File: config.mk
export PLATFORM = ihp-sg13g2
export DESIGN_NAME = fft_bitrev_loader
export DESIGN_NICKNAME = d
export VERILOG_FILES = /design/src/rtl/fft_bitrev_loader.sv
export SDC_FILE = /design/constraint.sdc
export NUM_CORES = 1
export LEC_CHECK = 0
export BUFFER_PORTS_ARGS = -buffer_cell sg13g2_buf_4
export CAP_MARGIN = 20
export CORE_UTILIZATION = 44
export CTS_CLUSTER_SIZE = 4
export DETAILED_ROUTE_END_ITERATION = 10
export PLACE_DENSITY = 0.83
export SLEW_MARGIN = 20
export SYNTH_ARGS = -nofsm -noshare
export SYNTH_HDL_FRONTEND = slang
export SYNTH_SLANG_ARGS = --single-unit
export TNS_END_PERCENT = 1
File: constraint.sdc
create_clock -name Clk -period 1.05 [get_ports Clk]
set_clock_uncertainty 0.05 [all_clocks]
set_input_delay 0.1575 -clock Clk [delete_from_list [all_inputs] [get_ports Clk]]
set_output_delay 0.1575 -clock Clk [all_outputs]
set_load 0.02 [all_outputs]
File: src/rtl/fft_bitrev_loader.sv
// Bit-reversal frame loader: walks the bit-reversal ROM pair by pair and
// copies the addressed samples in ascending order into FFT working RAM.
module fft_bitrev_loader #(
    parameter int DATA_W  = 16,
    parameter int ROM_AW  = 9,
    parameter int SAMP_AW = 10
) (
    input  logic               Clk,
    input  logic               Resetn,
    input  logic               Start,
    input  logic               Abort,
    output logic               Busy,
    output logic               Done,
    output logic [ROM_AW-1:0]  RomAddr,
    input  logic [SAMP_AW-1:0] RomDoutA,
    input  logic [SAMP_AW-1:0] RomDoutB,
    output logic [SAMP_AW-1:0] SampRdAddr,
    input  logic [DATA_W-1:0]  SampRdData,
    output logic               FftWrEn,
    output logic [SAMP_AW-1:0] FftWrAddr,
    output logic [DATA_W-1:0]  FftWrData
);

    typedef enum logic [2:0] {
        S_IDLE,
        S_ROM,
        S_SELA,
        S_SELB,
        S_WRB,
        S_DONE
    } state_t;

    state_t              state_q, state_d;
    logic [ROM_AW-1:0]   k_q, k_d;
    logic [SAMP_AW-1:0]  regb_q, regb_d;
    logic [SAMP_AW-1:0]  raddr_q;

    always_ff @(posedge Clk or negedge Resetn) begin
        if (!Resetn) begin
            state_q <= S_IDLE;
            k_q     <= '0;
            regb_q  <= '0;
            raddr_q <= '0;
        end else begin
            state_q <= state_d;
            k_q     <= k_d;
            regb_q  <= regb_d;
            raddr_q <= SampRdAddr;
        end
    end

    assign RomAddr = k_q;

    always_comb begin
        state_d    = state_q;
        k_d        = k_q;
        regb_d     = regb_q;
        Busy       = (state_q != S_IDLE);
        Done       = 1'b0;
        FftWrEn    = 1'b0;
        FftWrAddr  = '0;
        FftWrData  = '0;
        // read address is held outside the two select cycles
        SampRdAddr = raddr_q;

        unique case (state_q)
            S_IDLE: begin
                if (Start && !Abort) begin
                    state_d = S_ROM;
                    k_d     = '0;
                end
            end
            S_ROM: begin
                state_d = S_SELA;
            end
            S_SELA: begin
                SampRdAddr = RomDoutA;
                regb_d     = RomDoutB;
                state_d    = S_SELB;
            end
            S_SELB: begin
                SampRdAddr = regb_q;
                FftWrEn    = 1'b1;
                FftWrAddr  = {k_q, 1'b0};
                FftWrData  = SampRdData;
                state_d    = S_WRB;
            end
            S_WRB: begin
                FftWrEn   = 1'b1;
                FftWrAddr = {k_q, 1'b1};
                FftWrData = SampRdData;
                if (k_q == {ROM_AW{1'b1}}) begin
                    state_d = S_DONE;
                end else begin
                    k_d     = k_q + 1'b1;
                    state_d = S_ROM;
                end
            end
            S_DONE: begin
                Done    = 1'b1;
                state_d = S_IDLE;
            end
            default: begin
                state_d = S_IDLE;
            end
        endcase

        // abort overrides every transition, including the final WRB->DONE
        if (Abort && (state_q != S_IDLE)) begin
            state_d = S_IDLE;
            k_d     = '0;
        end
    end

endmodule

# After elaboration in Yosys (flattened, before gate mapping)
# Index checks and enable logic that the tools add are counted.
# totals
regBits	32
latchBits	0
ram_bits	0
rom_bits	0
inputBits	40
output_inout_bits	48
elab_cells	34
memories	0
# classes
add_sub_neg	1
mul	0
n_div	0
order_cmp	0
eq_ne	8
shift	0
mux	13
n_bitwise	0
n_reduce_logical	8
# op_table
op	count
one-hot mux 10 bit (2 select lines)	2
2-to-1 mux 9 bit	3
one-hot mux 9 bit (2 select lines)	1
2-to-1 mux 16 bit	1
one-hot mux 3 bit (5 select lines)	1
adder 9 x 1 -> 9 bit, second input constant	1
== test 9 bit, second input constant	1
2-to-1 mux 3 bit	3
== test 3 x 2 -> 1 bit, second input constant	2
== test 3 bit, second input constant	2
!= test 3 bit, second input constant	2
nonzero test 3 bit	2
== test 3 x 1 -> 1 bit, second input constant	1
logical NOT 3 bit	1
AND reduction 3 bit	1
logical AND 1 bit	2
2-to-1 mux 1 bit	2
OR reduction 2 bit	1
logical NOT 1 bit	1

# Longest topological paths before layout
# Gate-level depths: netlist of the first run.
# logic_depth
word_depth	5
depth_mapped	6
depth_no_buf	5

# Worst setup path before layout of the first run
# OpenSTA, ideal clock, no wires.
# synth_path
path_type	register -> register
start	register k_q[0], in the netlist RomAddr[0]
end	register k_q[8], in the netlist RomAddr[8]
setup_ps	128
t_arrival_ps	891
path_slack_ps	-19
stages_incl_launch_ff	6
cell_sequence	dfrbpq_1 -> and4_1 -> buf_2 -> nand4_1 -> nand3b_1 -> a22oi_1
# synth_between
elab_chain_len	4
word_cells_on_any_way	7
classes_between	add/sub (1); eq/ne (2); mux (3); reduce/logical (1)
# synth_rtl
item	line_no	source
start, declared	34	logic [ROM_AW-1:0] k_q, k_d;
start signal, assigned	46	k_q <= k_d;
adder 9 x 1 -> 9 bit	95	k_d = k_q + 1'b1;
2-to-1 mux 9 bit	92	if (k_q == {ROM_AW{1'b1}}) begin
one-hot mux 9 bit (2 select lines)	66	unique case (state_q)
2-to-1 mux 9 bit	109	if (Abort && (state_q != S_IDLE)) begin
# Several ways; a longest one is shown, not always the timed one. The select of a mux whose other input is x is not followed.
# A chain may end at the register's enable or synchronous reset.

# Final worst setup path of the first run
# layout_path
start	register state_q[1]
end	output FftWrData[0]
# layout_between
elab_chain_len	3
word_cells_on_any_way	4
classes_between	eq/ne (2); mux (1); reduce/logical (1)
# layout_rtl
item	line_no	source
start, declared	33	state_t state_q, state_d;
start signal, assigned	45	state_q <= state_d;
== test 3 bit or == test 3 x 2 -> 1 bit (tied branches)	66	
OR reduction 2 bit (no source line) (*)	n/a	
2-to-1 mux 16 bit (*)	66	
end, declared	21	output logic [DATA_W-1:0] FftWrData
# Mark *: on every way between the ends. The rest lies on a longest branch, timed or not.

==> summary.md, run 1 <==
| Metric | Value |
|---|---|
| Outcome | `complete, but fails checks` |
| Violated checks | `setup timing` |
| Critical path's slowest cell | `dfrbpq_2` |
| Layout cell share with drive strength beyond 1 | `0.4479` |
| Worst Hold Path EP | `state_q[2]$_DFFE_PN0P_` |
| Final worst slack | `-204.5 ps` |
| Hold depth | `2` |
| Nets | `362` |
| Ant. Diodes | `0` |
| I/O Pins | `88` |
| Port Buffer Count | `87` |
| Pins over their fanout limit | `0` |
| Switching share of total power | `0.2256` |
| Core area | `6668 um^2` |
| Antenna violations before repair | `0` |
| Fmax | `797.1 MHz` |
| Worst-path cell chain | `nor2b_2, nand2_2, nand2_2, buf_2, and2_1, buf_8` |
| VDD IR-drop max | `9.637 mV` |
| P per Cell Area | `791.0 nW/um^2` |
| Post-synthesis net count | `230` |
| Internal | `0.003230 W` |
| Nature of the critical path endpoint | `output pin` |
| DP Wirelength | `6.399 mm` |
| Reg power frac | `0.545` |
| Tap cell count | `0` |
| DR vias/cell | `5.819` |
| Reported max-cap violation count | `0` |
| Critical path launch point | `state_q[1]$_DFFE_PN0P_` |
| CP Launch Type | `register` |
| Data arrival, critical path | `1050 ps` |
| Max Root-Sink Buffers | `2` |
| Drt pass-1 iters | `5` |
| Row cnt | `21` |
| Synthesis-to-layout area growth | `68.07%` |
| Inst Count DP | `305` |
| Gate power share | `0.293` |
| Largest stage delay, worst path | `200 ps` |
| Synth Area per Inst | `16.51 um^2` |
| Clock Latency Late Sink | `220 ps` |
| Non-Filler Instances | `326` |
| First-pass GRT wire length | `12.89 mm` |
| RR Startpoint | `state_q[1]$_DFFE_PN0P_` |
| Yosys reg bits | `32` |
| Total gr overflow | `0` |
| Clock-pin slew on the worst setup and hold paths | `40 ps` |
| Worst slew pin tran | `220.7 ps` |
| Initial core utilization | `0.4705` |
| Psw | `0.0009407 W` |
| Max FO, Critical Path | `5` |
| Post-synthesis sequential area ratio | `0.4997` |
| Number of global-route vias before repair | `1865` |
| Hold Path Class | `input port to register` |
| CTS tree | `done` |
| Final setup violation count | `48` |
| Leakage | `149.4 nW` |
| Critical path required time | `840 ps` |
| Largest net degree at the start of global routing | `9` |
| Period utilization | `1.195` |
| Syn Inst Count | `190` |
| RSZ-0062 raised after global routing | `true` |
| Fillers | `265` |
| Max-slew violation count | `0` |
| CTS root buffer | `buf_4` |
| Tmin final | `1255 ps` |
| Synth Cell Area | `3137 um^2` |
| Total Die Area | `14260 um^2` |
| Placer Congestion | `0.4780` |
| Setup slack, reg-to-reg | `-70 ps` |
| Synth Warn # | `1` |
| CTS Buf Count | `9` |
| Final hold viol count | `0` |
| Clk sinks | `32` |
| Setup TNS | `-6942 ps` |
| Drt drc | `0` |
| Post-route ant nets | `0` |
| Crit Reg-Reg Endpoint | `regb_q[1]$_DFFE_PN0P_` |
| Initial DRC Count | `133` |
| GRT Total Usage | `0.08310` |
| Routed len/inst | `27.79 um` |
| H-tree depth | `3` |
| DR vias | `1897` |
| Top cell by count, worst path | `nand2_2` |
| Distinct cells, synth | `28` |
| Critical Setup Path Class | `register to output pin` |
| Chip Height | `119.4 um` |
| Routed WL | `9.058 mm` |
| Clk pwr share | `0.162` |
| Slew HR | `0.9120` |
| Hold path start | `Abort` |
| Worst r2r path cells | `5` |
| Die Wd | `119.4 um` |
cell families after synthesis:
family | after synthesis | share of synthesized area
simple gates | 83 | 0.2464
compound gates | 44 | 0.1312
flops | 32 | 0.4997
buf+inv | 20 | 0.06015
mux | 10 | 0.05784
xor+xnor | 1 | 0.004627
placed cells by master (no fill, tap or decap), drive strengths merged, types with 4 or more instances in the layout:
cell type	synthesis	final
a22oi	5	5
nor2b	13	13
nor3	4	4
o21ai	6	6
inv	9	9
a21oi	32	32
mux2	10	10
nor2	11	11
dfrbpq	32	32
nand2	11	11
buf	11	147
and2	22	22
nand4	10	10
state kept, by name (all words and copies together), names as in the netlist:
name	flops
state_q	3
regb_q	10
raddr_q	10
RomAddr	9
metal layers:
layer / vias to the layer above / global-route usage / part of all wire / routed length [um]
Metal5: - / 0 / 0 / 0
Metal4: 0 / 0 / 0.045 / 407
Metal3: 79 / 0.1051 / 0.34 / 3091
Metal2: 866 / 0.2450 / 0.61 / 5559
Metal1: 952 / - / - / -
worst max-delay path, delay by kind of cell (launching register included):
kind | cells | cell delay [ps]
DFF | 1 | 200
buffers and inverters | 2 | 190
and+or+nand+nor | 4 | 440
how the worst max path moves through the flow:
stage	endpoint	slack [ps]	cells after the start
detailed placement	FftWrData[15]	30	6
finish	FftWrData[0]	-200	6
global placement	SampRdAddr[3]	30	6
global route	FftWrData[0]	-260	6
CTS	FftWrData[15]	-160	6
floorplan	RomAddr[8]$_DFFE_PN0P_	-10	5
power by group through the flow:
stage | sequential [W] | combinational (W) | clock, W
floorplan | 0.00224 | 0.000481 | 0
global placement | 0.00226 | 0.000911 | 0
detailed placement | 0.00228 | 0.000924 | 0
CTS | 0.00227 | 0.00108 | 0.000678
global route | 0.00230 | 0.00130 | 0.000745
finish | 0.00227 | 0.00122 | 0.000678
stage by stage:
stage,hold WS [ps],worst slack [ps],instance area (um^2),power (W),util
6_report,46.21,-204.5,5273,0.004170,0.7907
5_1_grt,38.09,-259.9,5273,0.004341,0.7907
4_1_cts,44.58,-162.5,5135,0.004029,0.7701
3_5_place_dp,248.3,27.98,4623,0.003199,0.6933
3_3_place_gp,249.3,28.10,4623,0.003175,0.6933
2_1_floorplan,160.2,-11.54,3141,0.002720,-
cell usage after synthesis:
| library cell | number | share of area |
|---|---|---|
| buf_8 | 3 | 0.023 |
| nor2_1 | 10 | 0.023 |
| nor3_1 | 3 | 0.0087 |
| mux2_1 | 10 | 0.058 |
| nand3b_1 | 2 | 0.0081 |
| nor2b_1 | 12 | 0.035 |
| buf_2 | 2 | 0.0058 |
| nand3_1 | 3 | 0.0087 |
| nor2_2 | 1 | 0.0035 |
| inv_1 | 9 | 0.016 |
| dfrbpq_1 | 32 | 0.50 |
| o21ai_1 | 6 | 0.017 |
| and2_1 | 22 | 0.064 |
| nor3_2 | 1 | 0.0052 |
| nor2b_2 | 1 | 0.0040 |
| xnor2_1 | 1 | 0.0046 |
| buf_1 | 5 | 0.012 |
| nand2_1 | 8 | 0.019 |
| or2_1 | 1 | 0.0029 |
| nand4_1 | 10 | 0.035 |
| and4_1 | 1 | 0.0046 |
| nand2_2 | 3 | 0.010 |
| nand2b_1 | 3 | 0.0087 |
| a22oi_1 | 5 | 0.017 |
| nor4_1 | 2 | 0.0069 |
| a21oi_1 | 32 | 0.093 |
| a21o_1 | 1 | 0.0040 |
| buf_4 | 1 | 0.0046 |
final cells by class:
class                   count  area [um^2]  share of cell area
flip-flops and latches     32         1577              0.2990
inverters                   9        48.99            0.009291
clock buffers              15        174.2             0.03304
multi-input cells         138         1466              0.2780
repair buffers            132         2007              0.3806
repair_timing:
item	CTS	global route
gates resized for setup	43	23
pin swaps	16	7
hold buffers	0	0
setup endpoints to repair	38	53
setup buffers	6	0
No activity file was read; power rests on OpenSTA's default activity.
==> run 2: changes to the inputs <==
--- a/config.mk
+++ b/config.mk
@@ -11,8 +11,9 @@
 export CTS_CLUSTER_SIZE = 4
 export DETAILED_ROUTE_END_ITERATION = 10
 export PLACE_DENSITY = 0.83
+export RECOVER_POWER = 100
 export SLEW_MARGIN = 20
 export SYNTH_ARGS = -nofsm -noshare
 export SYNTH_HDL_FRONTEND = slang
 export SYNTH_SLANG_ARGS = --single-unit
-export TNS_END_PERCENT = 1
+export TNS_END_PERCENT = 100
==> summary.md, run 2 (synthesis results as in run 1) <==
| Metric | Value |
|---|---|
| DR vias/cell | `6.175 (+6.1%)` |
| Final setup violation count | `55 (+15%)` |
| Hold Path Class | `input port to register` |
| P per Cell Area | `786.0 nW/um^2 (-0.63%)` |
| Ant. Diodes | `0 (unchanged)` |
| Most common cell after layout, fill and taps aside | `buf_4` |
| Routed WL | `11.11 mm (+23%)` |
| DR vias | `2149 (+13%)` |
| VDD IR-drop max | `7.526 mV (-22%)` |
| CTS Buf Count | `9 (unchanged)` |
| H-tree depth | `3 (unchanged)` |
| WL Metal3 | `3.780 mm (+22%)` |
| Post-route ant nets | `0 (unchanged)` |
| Placer Congestion | `0.4780 (unchanged)` |
| Synthesis-to-layout area growth | `78.43%` |
| Number of global-route vias before repair | `1947 (+4.4%)` |
| I/O Pins | `88 (unchanged)` |
| Row cnt | `21 (unchanged)` |
| Area after DPL | `4623 um^2 (unchanged)` |
| Leakage | `139.7 nW (-6.5%)` |
| Total gr overflow | `0 (unchanged)` |
| Worst slew pin tran | `246.6 ps (+25.95 ps)` |
| Inst Count DP | `305 (unchanged)` |
| Clock-pin slew on the worst setup and hold paths | `40 ps (about the same)` |
| Commonest non-fill, non-tap cells in the layout | `buf_4, buf_1, buf_8` |
| Fmax | `790.3 MHz (-0.86%)` |
| Post-route design area | `5597 um^2 (+6.2%)` |
| First-pass GRT wire length | `14.41 mm (+12%)` |
| Worst-path cell chain | `nor2b_2, nand2_2, nand2_2, buf_2, and2_1, buf_8` |
| Outcome | `complete, but fails checks` |
| Max Root-Sink Buffers | `2 (unchanged)` |
| Max-slew violation count | `0 (unchanged)` |
| RSZ-0062 raised after global routing | `true` |
| DR WL Metal4 | `906 um (+120%)` |
| DP Wirelength | `6.399 mm (unchanged)` |
| Metal2 Wirelength | `6.427 mm (+16%)` |
| Drt pass-1 iters | `4 (-1)` |
| Initial core utilization | `0.4705 (unchanged)` |
| Area of the multi-input gates | `1517 um^2 (+3.5%)` |
| Critical path's slowest cell | `dfrbpq_2` |
| Reg area | `1575 um^2 (-0.11%)` |
| Nets | `384 (+6.1%)` |
| Max FO, Critical Path | `5 (unchanged)` |
| Final worst slack | `-215.4 ps (-10.85 ps)` |
| CTS root buffer | `buf_4` |
| Port Buffer Count | `87 (unchanged)` |
| Tap cell count | `0 (unchanged)` |
| Die Wd | `119.4 um (unchanged)` |
| Initial DRC Count | `139 (+4.5%)` |
| GRT Total Usage | `0.09430 (+0.01119)` |
| Final hold viol count | `0 (unchanged)` |
| Fillers | `222 (-16%)` |
| Nature of the critical path endpoint | `output pin` |
| Slew HR | `0.9016 (-0.01035)` |
| CTS tree | `done` |
| Tmin final | `1265 ps (+10.85 ps)` |
| Drt drc | `0 (unchanged)` |
| Chip Height | `119.4 um (unchanged)` |
| CP Launch Type | `register` |
| Total Die Area | `14260 um^2 (unchanged)` |
| Non-Filler Instances | `348 (+6.7%)` |
| Data arrival, critical path | `1060 ps (about the same)` |
| Period utilization | `1.205 (+0.01033)` |
| Critical Setup Path Class | `register to output pin` |
| Pins over their fanout limit | `0 (unchanged)` |
| Critical path required time | `840 ps (about the same)` |
| Largest net degree at the start of global routing | `9 (unchanged)` |
| Top cell by count, worst path | `nand2_2` |
| Violated checks | `setup timing` |
| Clk sinks | `32 (unchanged)` |
| Layout cell share with drive strength beyond 1 | `0.4626 (+0.01479)` |
| Pre-CTS setup slack | `27.98 ps (unchanged)` |
| Clock Latency Late Sink | `220 ps (about the same)` |
| Largest stage delay, worst path | `190 ps (about the same)` |
| Routed len/inst | `31.94 um (+15%)` |
| Reported max-cap violation count | `0 (unchanged)` |
| Core area | `6668 um^2 (unchanged)` |
| Antenna violations before repair | `0 (unchanged)` |
| Hold Buf Count CTS | `0 (unchanged)` |
run 2: critical path: cells and delay by family, from the launching register on:
| kind | cells | cell delay (ps) |
|---|---|---|
| simple gates | 4 | 460 |
| buf+inv | 2 | 200 |
| flops | 1 | 190 |
run 2: repair_timing:
item	4_1_cts	5_1_grt
resized for setup	60	31
pin swaps	18	14
setup buffers	23	12
setup endpoints to repair	38	56
run 2: per-layer routing:
metal | global-route usage | share of wire | vias to the layer above
Metal5 | 0 | 0 | -
Metal4 | 0 | 0.082 | 0
Metal3 | 0.1137 | 0.34 | 110
Metal2 | 0.2853 | 0.58 | 1046
Metal1 | - | - | 993
run 2: metrics by stage:
step | TNS [ps] | utilization | power (W) | hold WS [ps]
2_1_floorplan | -11.54 | - | 0.002720 | 160.2
6_report | -6473 | 0.8395 | 0.004399 | 67.25
3_5_place_dp | 0 | 0.6933 | 0.003199 | 248.3
5_1_grt | -9638 | 0.8395 | 0.004546 | 53.25
3_3_place_gp | 0 | 0.6933 | 0.003175 | 249.3
4_1_cts | -5290 | 0.8057 | 0.004229 | 44.58
run 2: final timing paths:
kind                                         from                     end  slack [ps]  depth (start not counted)
max in group asynchronous                  Resetn    raddr_q[0]$_DFF_PN0_         430                          2
min                                         Abort  state_q[2]$_DFFE_PN0P_          70                          2
min reg2reg                  raddr_q[7]$_DFF_PN0_    raddr_q[7]$_DFF_PN0_         260                          2
min in group asynchronous                  Resetn   regb_q[2]$_DFFE_PN0P_         240                          1
max reg2reg                state_q[1]$_DFFE_PN0P_  RomAddr[5]$_DFFE_PN0P_         -90                          7
max                        state_q[1]$_DFFE_PN0P_            FftWrData[0]        -220                          6
run 2: cell type report:
type	instances	share of cell area
clock buffers	15	0.03112
inverters	9	0.008752
multi-input cells	138	0.2710
flip-flops and latches	32	0.2814
repair buffers	154	0.4078
run 2: report_power, final:
group / total, W / switching [W] / internal (W)
registers: 0.00230 / 0.000144 / 0.00215
logic: 0.00142 / 0.000605 / 0.000814
clock network: 0.000683 / 0.000306 / 0.000377
==> run 3: changes to the inputs <==
--- a/config.mk
+++ b/config.mk
@@ -7,10 +7,10 @@
 export LEC_CHECK = 0
 export BUFFER_PORTS_ARGS = -buffer_cell sg13g2_buf_4
 export CAP_MARGIN = 20
-export CORE_UTILIZATION = 44
+export CORE_UTILIZATION = 48
 export CTS_CLUSTER_SIZE = 4
 export DETAILED_ROUTE_END_ITERATION = 10
-export PLACE_DENSITY = 0.83
+export PLACE_DENSITY = 0.86
 export RECOVER_POWER = 100
 export SLEW_MARGIN = 20
 export SYNTH_ARGS = -nofsm -noshare
==> constraint.sdc (replaced) <==
create_clock -name Clk -period 1.2 [get_ports Clk]
set_clock_uncertainty 0.05 [all_clocks]
set_input_delay 0.18 -clock Clk [delete_from_list [all_inputs] [get_ports Clk]]
set_output_delay 0.18 -clock Clk [all_outputs]
set_load 0.02 [all_outputs]
==> summary.md, run 3 (synthesis results as in run 1) <==
| Metric | Value |
|---|---|
| Fillers | `179 (-19%)` |
| DR vias/cell | `6.457 (+4.6%)` |
| Tap cell count | `0 (unchanged)` |
| Clk pwr share | `0.139 (-0.016)` |
| Reg power frac | `0.528 (+0.006)` |
| Period utilization | `1.105` |
| Hold depth | `2 (unchanged)` |
| Tmin final | `1326 ps` |
| CTS root buffer | `buf_4` |
| Leakage | `126.6 nW (-9.4%)` |
| Chip Height | `115.8 um (-3.0%)` |
| Synthesis-to-layout area growth | `78.77%` |
| Port Buffer Count | `87 (unchanged)` |
| CTS tree | `done` |
| Worst Hold Path EP | `state_q[2]$_DFFE_PN0P_` |
| Max-slew violation count | `0 (unchanged)` |
| Max Root-Sink Buffers | `2 (unchanged)` |
| Setup slack, reg-to-reg | `10 ps (+100 ps)` |
| DP Wirelength | `6.493 mm (+1.5%)` |
| Drt pass-1 iters | `4 (unchanged)` |
| Metal2 Wirelength | `6.614 mm (+2.9%)` |
| Routed len/inst | `35.19 um (+10%)` |
| Outcome | `complete, but fails checks` |
| P per Cell Area | `682.1 nW/um^2 (-13%)` |
| CP top delay family | `simple AND/OR/NAND/NOR gates` |
| Number of global-route vias before repair | `1919 (-1.4%)` |
| Largest stage delay, worst path | `190 ps (about the same)` |
| Fmax | `754.2 MHz` |
| Violated checks | `setup timing` |
| Critical path's slowest cell | `dfrbpq_2` |
| Worst r2r path cells | `5 (-2)` |
| Critical path required time | `970 ps (+130 ps)` |
| Initial core utilization | `0.4930 (+0.02254)` |
| Hold Buf Count CTS | `0 (unchanged)` |
| RSZ-0062 raised after global routing | `true` |
| Max FO, Critical Path | `5 (unchanged)` |
| Reported max-cap violation count | `0 (unchanged)` |
| GRT Total Usage | `0.09770 (+0.003403)` |
| Drt drc | `0 (unchanged)` |
| Critical Setup Path Class | `register to output pin` |
| Fin Hold WS | `63.85 ps (-3.400 ps)` |
| Die Wd | `115.8 um (-3.0%)` |
| Hold path start | `Abort` |
| Top cell by count, worst path | `nand2_2` |
| Critical path buffers and inverters | `2 (unchanged)` |
| Clock-pin slew on the worst setup and hold paths | `40 ps (about the same)` |
| Clock Latency Late Sink | `220 ps (about the same)` |
| Psw | `0.0009269 W (-12%)` |
| Antenna violations before repair | `0 (unchanged)` |
| Nature of the critical path endpoint | `output pin` |
| Core area | `6363 um^2 (-4.6%)` |
| Commonest non-fill, non-tap cells in the layout | `buf_4, buf_8, dfrbpq_1` |
| WL Metal3 | `3.622 mm (-4.2%)` |
| Row cnt | `21 (unchanged)` |
| Internal | `0.002898 W (-13%)` |
| I/O Pins | `88 (unchanged)` |
| H-tree depth | `3 (unchanged)` |
| Area of the multi-input gates | `1566 um^2 (+3.2%)` |
| Layout cell share with drive strength beyond 1 | `0.5184 (+0.05576)` |
| Switching share of total power | `0.2423 (+0.002507)` |
| Nets | `368 (-4.2%)` |
| DR vias | `2105 (-2.0%)` |
| Hold Path Class | `input port to register` |
| First-pass GRT wire length | `14.42 mm (about the same)` |
| Data arrival, critical path | `1100 ps (+40 ps)` |
| Pre-CTS setup slack | `54.13 ps (+26.15 ps)` |
| VDD IR-drop max | `9.374 mV (+25%)` |
| Largest net degree at the start of global routing | `9 (unchanged)` |
| Reg area | `1573 um^2 (-0.12%)` |
| Final setup violation count | `34 (-38%)` |
| Total gr overflow | `0 (unchanged)` |
| Gate power share | `0.333 (+0.011)` |
| CTS Buf Count | `9 (unchanged)` |
| RR Startpoint | `state_q[1]$_DFFE_PN0P_` |
| Crit Reg-Reg Endpoint | `regb_q[1]$_DFFE_PN0P_` |
| DR WL Metal4 | `1.211 mm (+34%)` |
| Routed WL | `11.47 mm (+3.2%)` |
| Clk sinks | `32 (unchanged)` |
| Ant. Diodes | `0 (unchanged)` |
| Slew HR | `0.9114 (+0.009711)` |
| Final worst slack | `-125.9 ps (+89.48 ps)` |
| Post-route ant nets | `0 (unchanged)` |
| Initial DRC Count | `232 (+67%)` |
| Pins over their fanout limit | `0 (unchanged)` |
| Final hold viol count | `0 (unchanged)` |
| Placer Congestion | `0.4829 (+1.0%)` |
| CP Launch Type | `register` |
| Worst slew pin tran | `222.3 ps (-24.35 ps)` |
| Worst-path cell chain | `nor2b_2, nand2_2, nand2_2, buf_2, and2_1, buf_8` |
| Most common cell after layout, fill and taps aside | `buf_4` |
| Total Die Area | `13420 um^2 (-5.9%)` |
[run 3: cell types whose count changed in the layout (fill, tap and decap cells not counted), sizes merged]
cell / delta
buf: -22
[run 3: power groups by stage]
stage          registers (W)  clock network (W)  logic, W
6_report             0.00202           0.000532   0.00127
5_1_grt              0.00204           0.000584   0.00134
4_1_cts              0.00198           0.000518  0.000926
3_5_place_dp         0.00199                  0  0.000784
3_3_place_gp         0.00199                  0  0.000771
2_1_floorplan        0.00196                  0  0.000420
[run 3: worst max-delay path by stage]
stage	start	end	slack [ps]	cells after the start
after floorplan	state_q[1]$_DFFE_PN0P_	FftWrAddr[2]	110	5
after global placement	state_q[1]$_DFFE_PN0P_	SampRdAddr[9]	90	6
after detailed placement	state_q[1]$_DFFE_PN0P_	SampRdAddr[4]	50	6
after CTS	state_q[1]$_DFFE_PN0P_	FftWrData[11]	-60	6
after global routing	state_q[2]$_DFFE_PN0P_	FftWrData[9]	-240	6
final	state_q[1]$_DFFE_PN0P_	FftWrData[9]	-130	6
[run 3: timing repair]
item                       CTS  global route
setup buffers               11            14
resized for setup           59            61
pin swaps                   16            10
setup endpoints to repair   37            54
[run 3: layer usage]
layer | part of all wire | track usage
Metal5 | 0.0020 | 0
Metal3 | 0.32 | 0.1123
Metal2 | 0.58 | 0.2993
Metal4 | 0.11 | 0.005971
[run 3: layout make-up]
type,instances,share of cell area
timing repair buffer,138,0.4083
sequential,32,0.2805
multi-input combinational,138,0.2792
clock buffer,9,0.02329
inverter,9,0.008735
[run 3: metrics by stage]
stage	cells	area (um^2)	util	setup TNS (ps)	total power, W
after detailed placement	296	4502	0.7074	0	0.002775
final	326	5608	0.8814	-2651	0.003825
after global placement	296	4502	0.7074	0	0.002759
after floorplan	190	3137	-	0	0.002379
after CTS	315	5133	0.8067	-961.2	0.003426
after global routing	326	5608	0.8814	-5848	0.003961
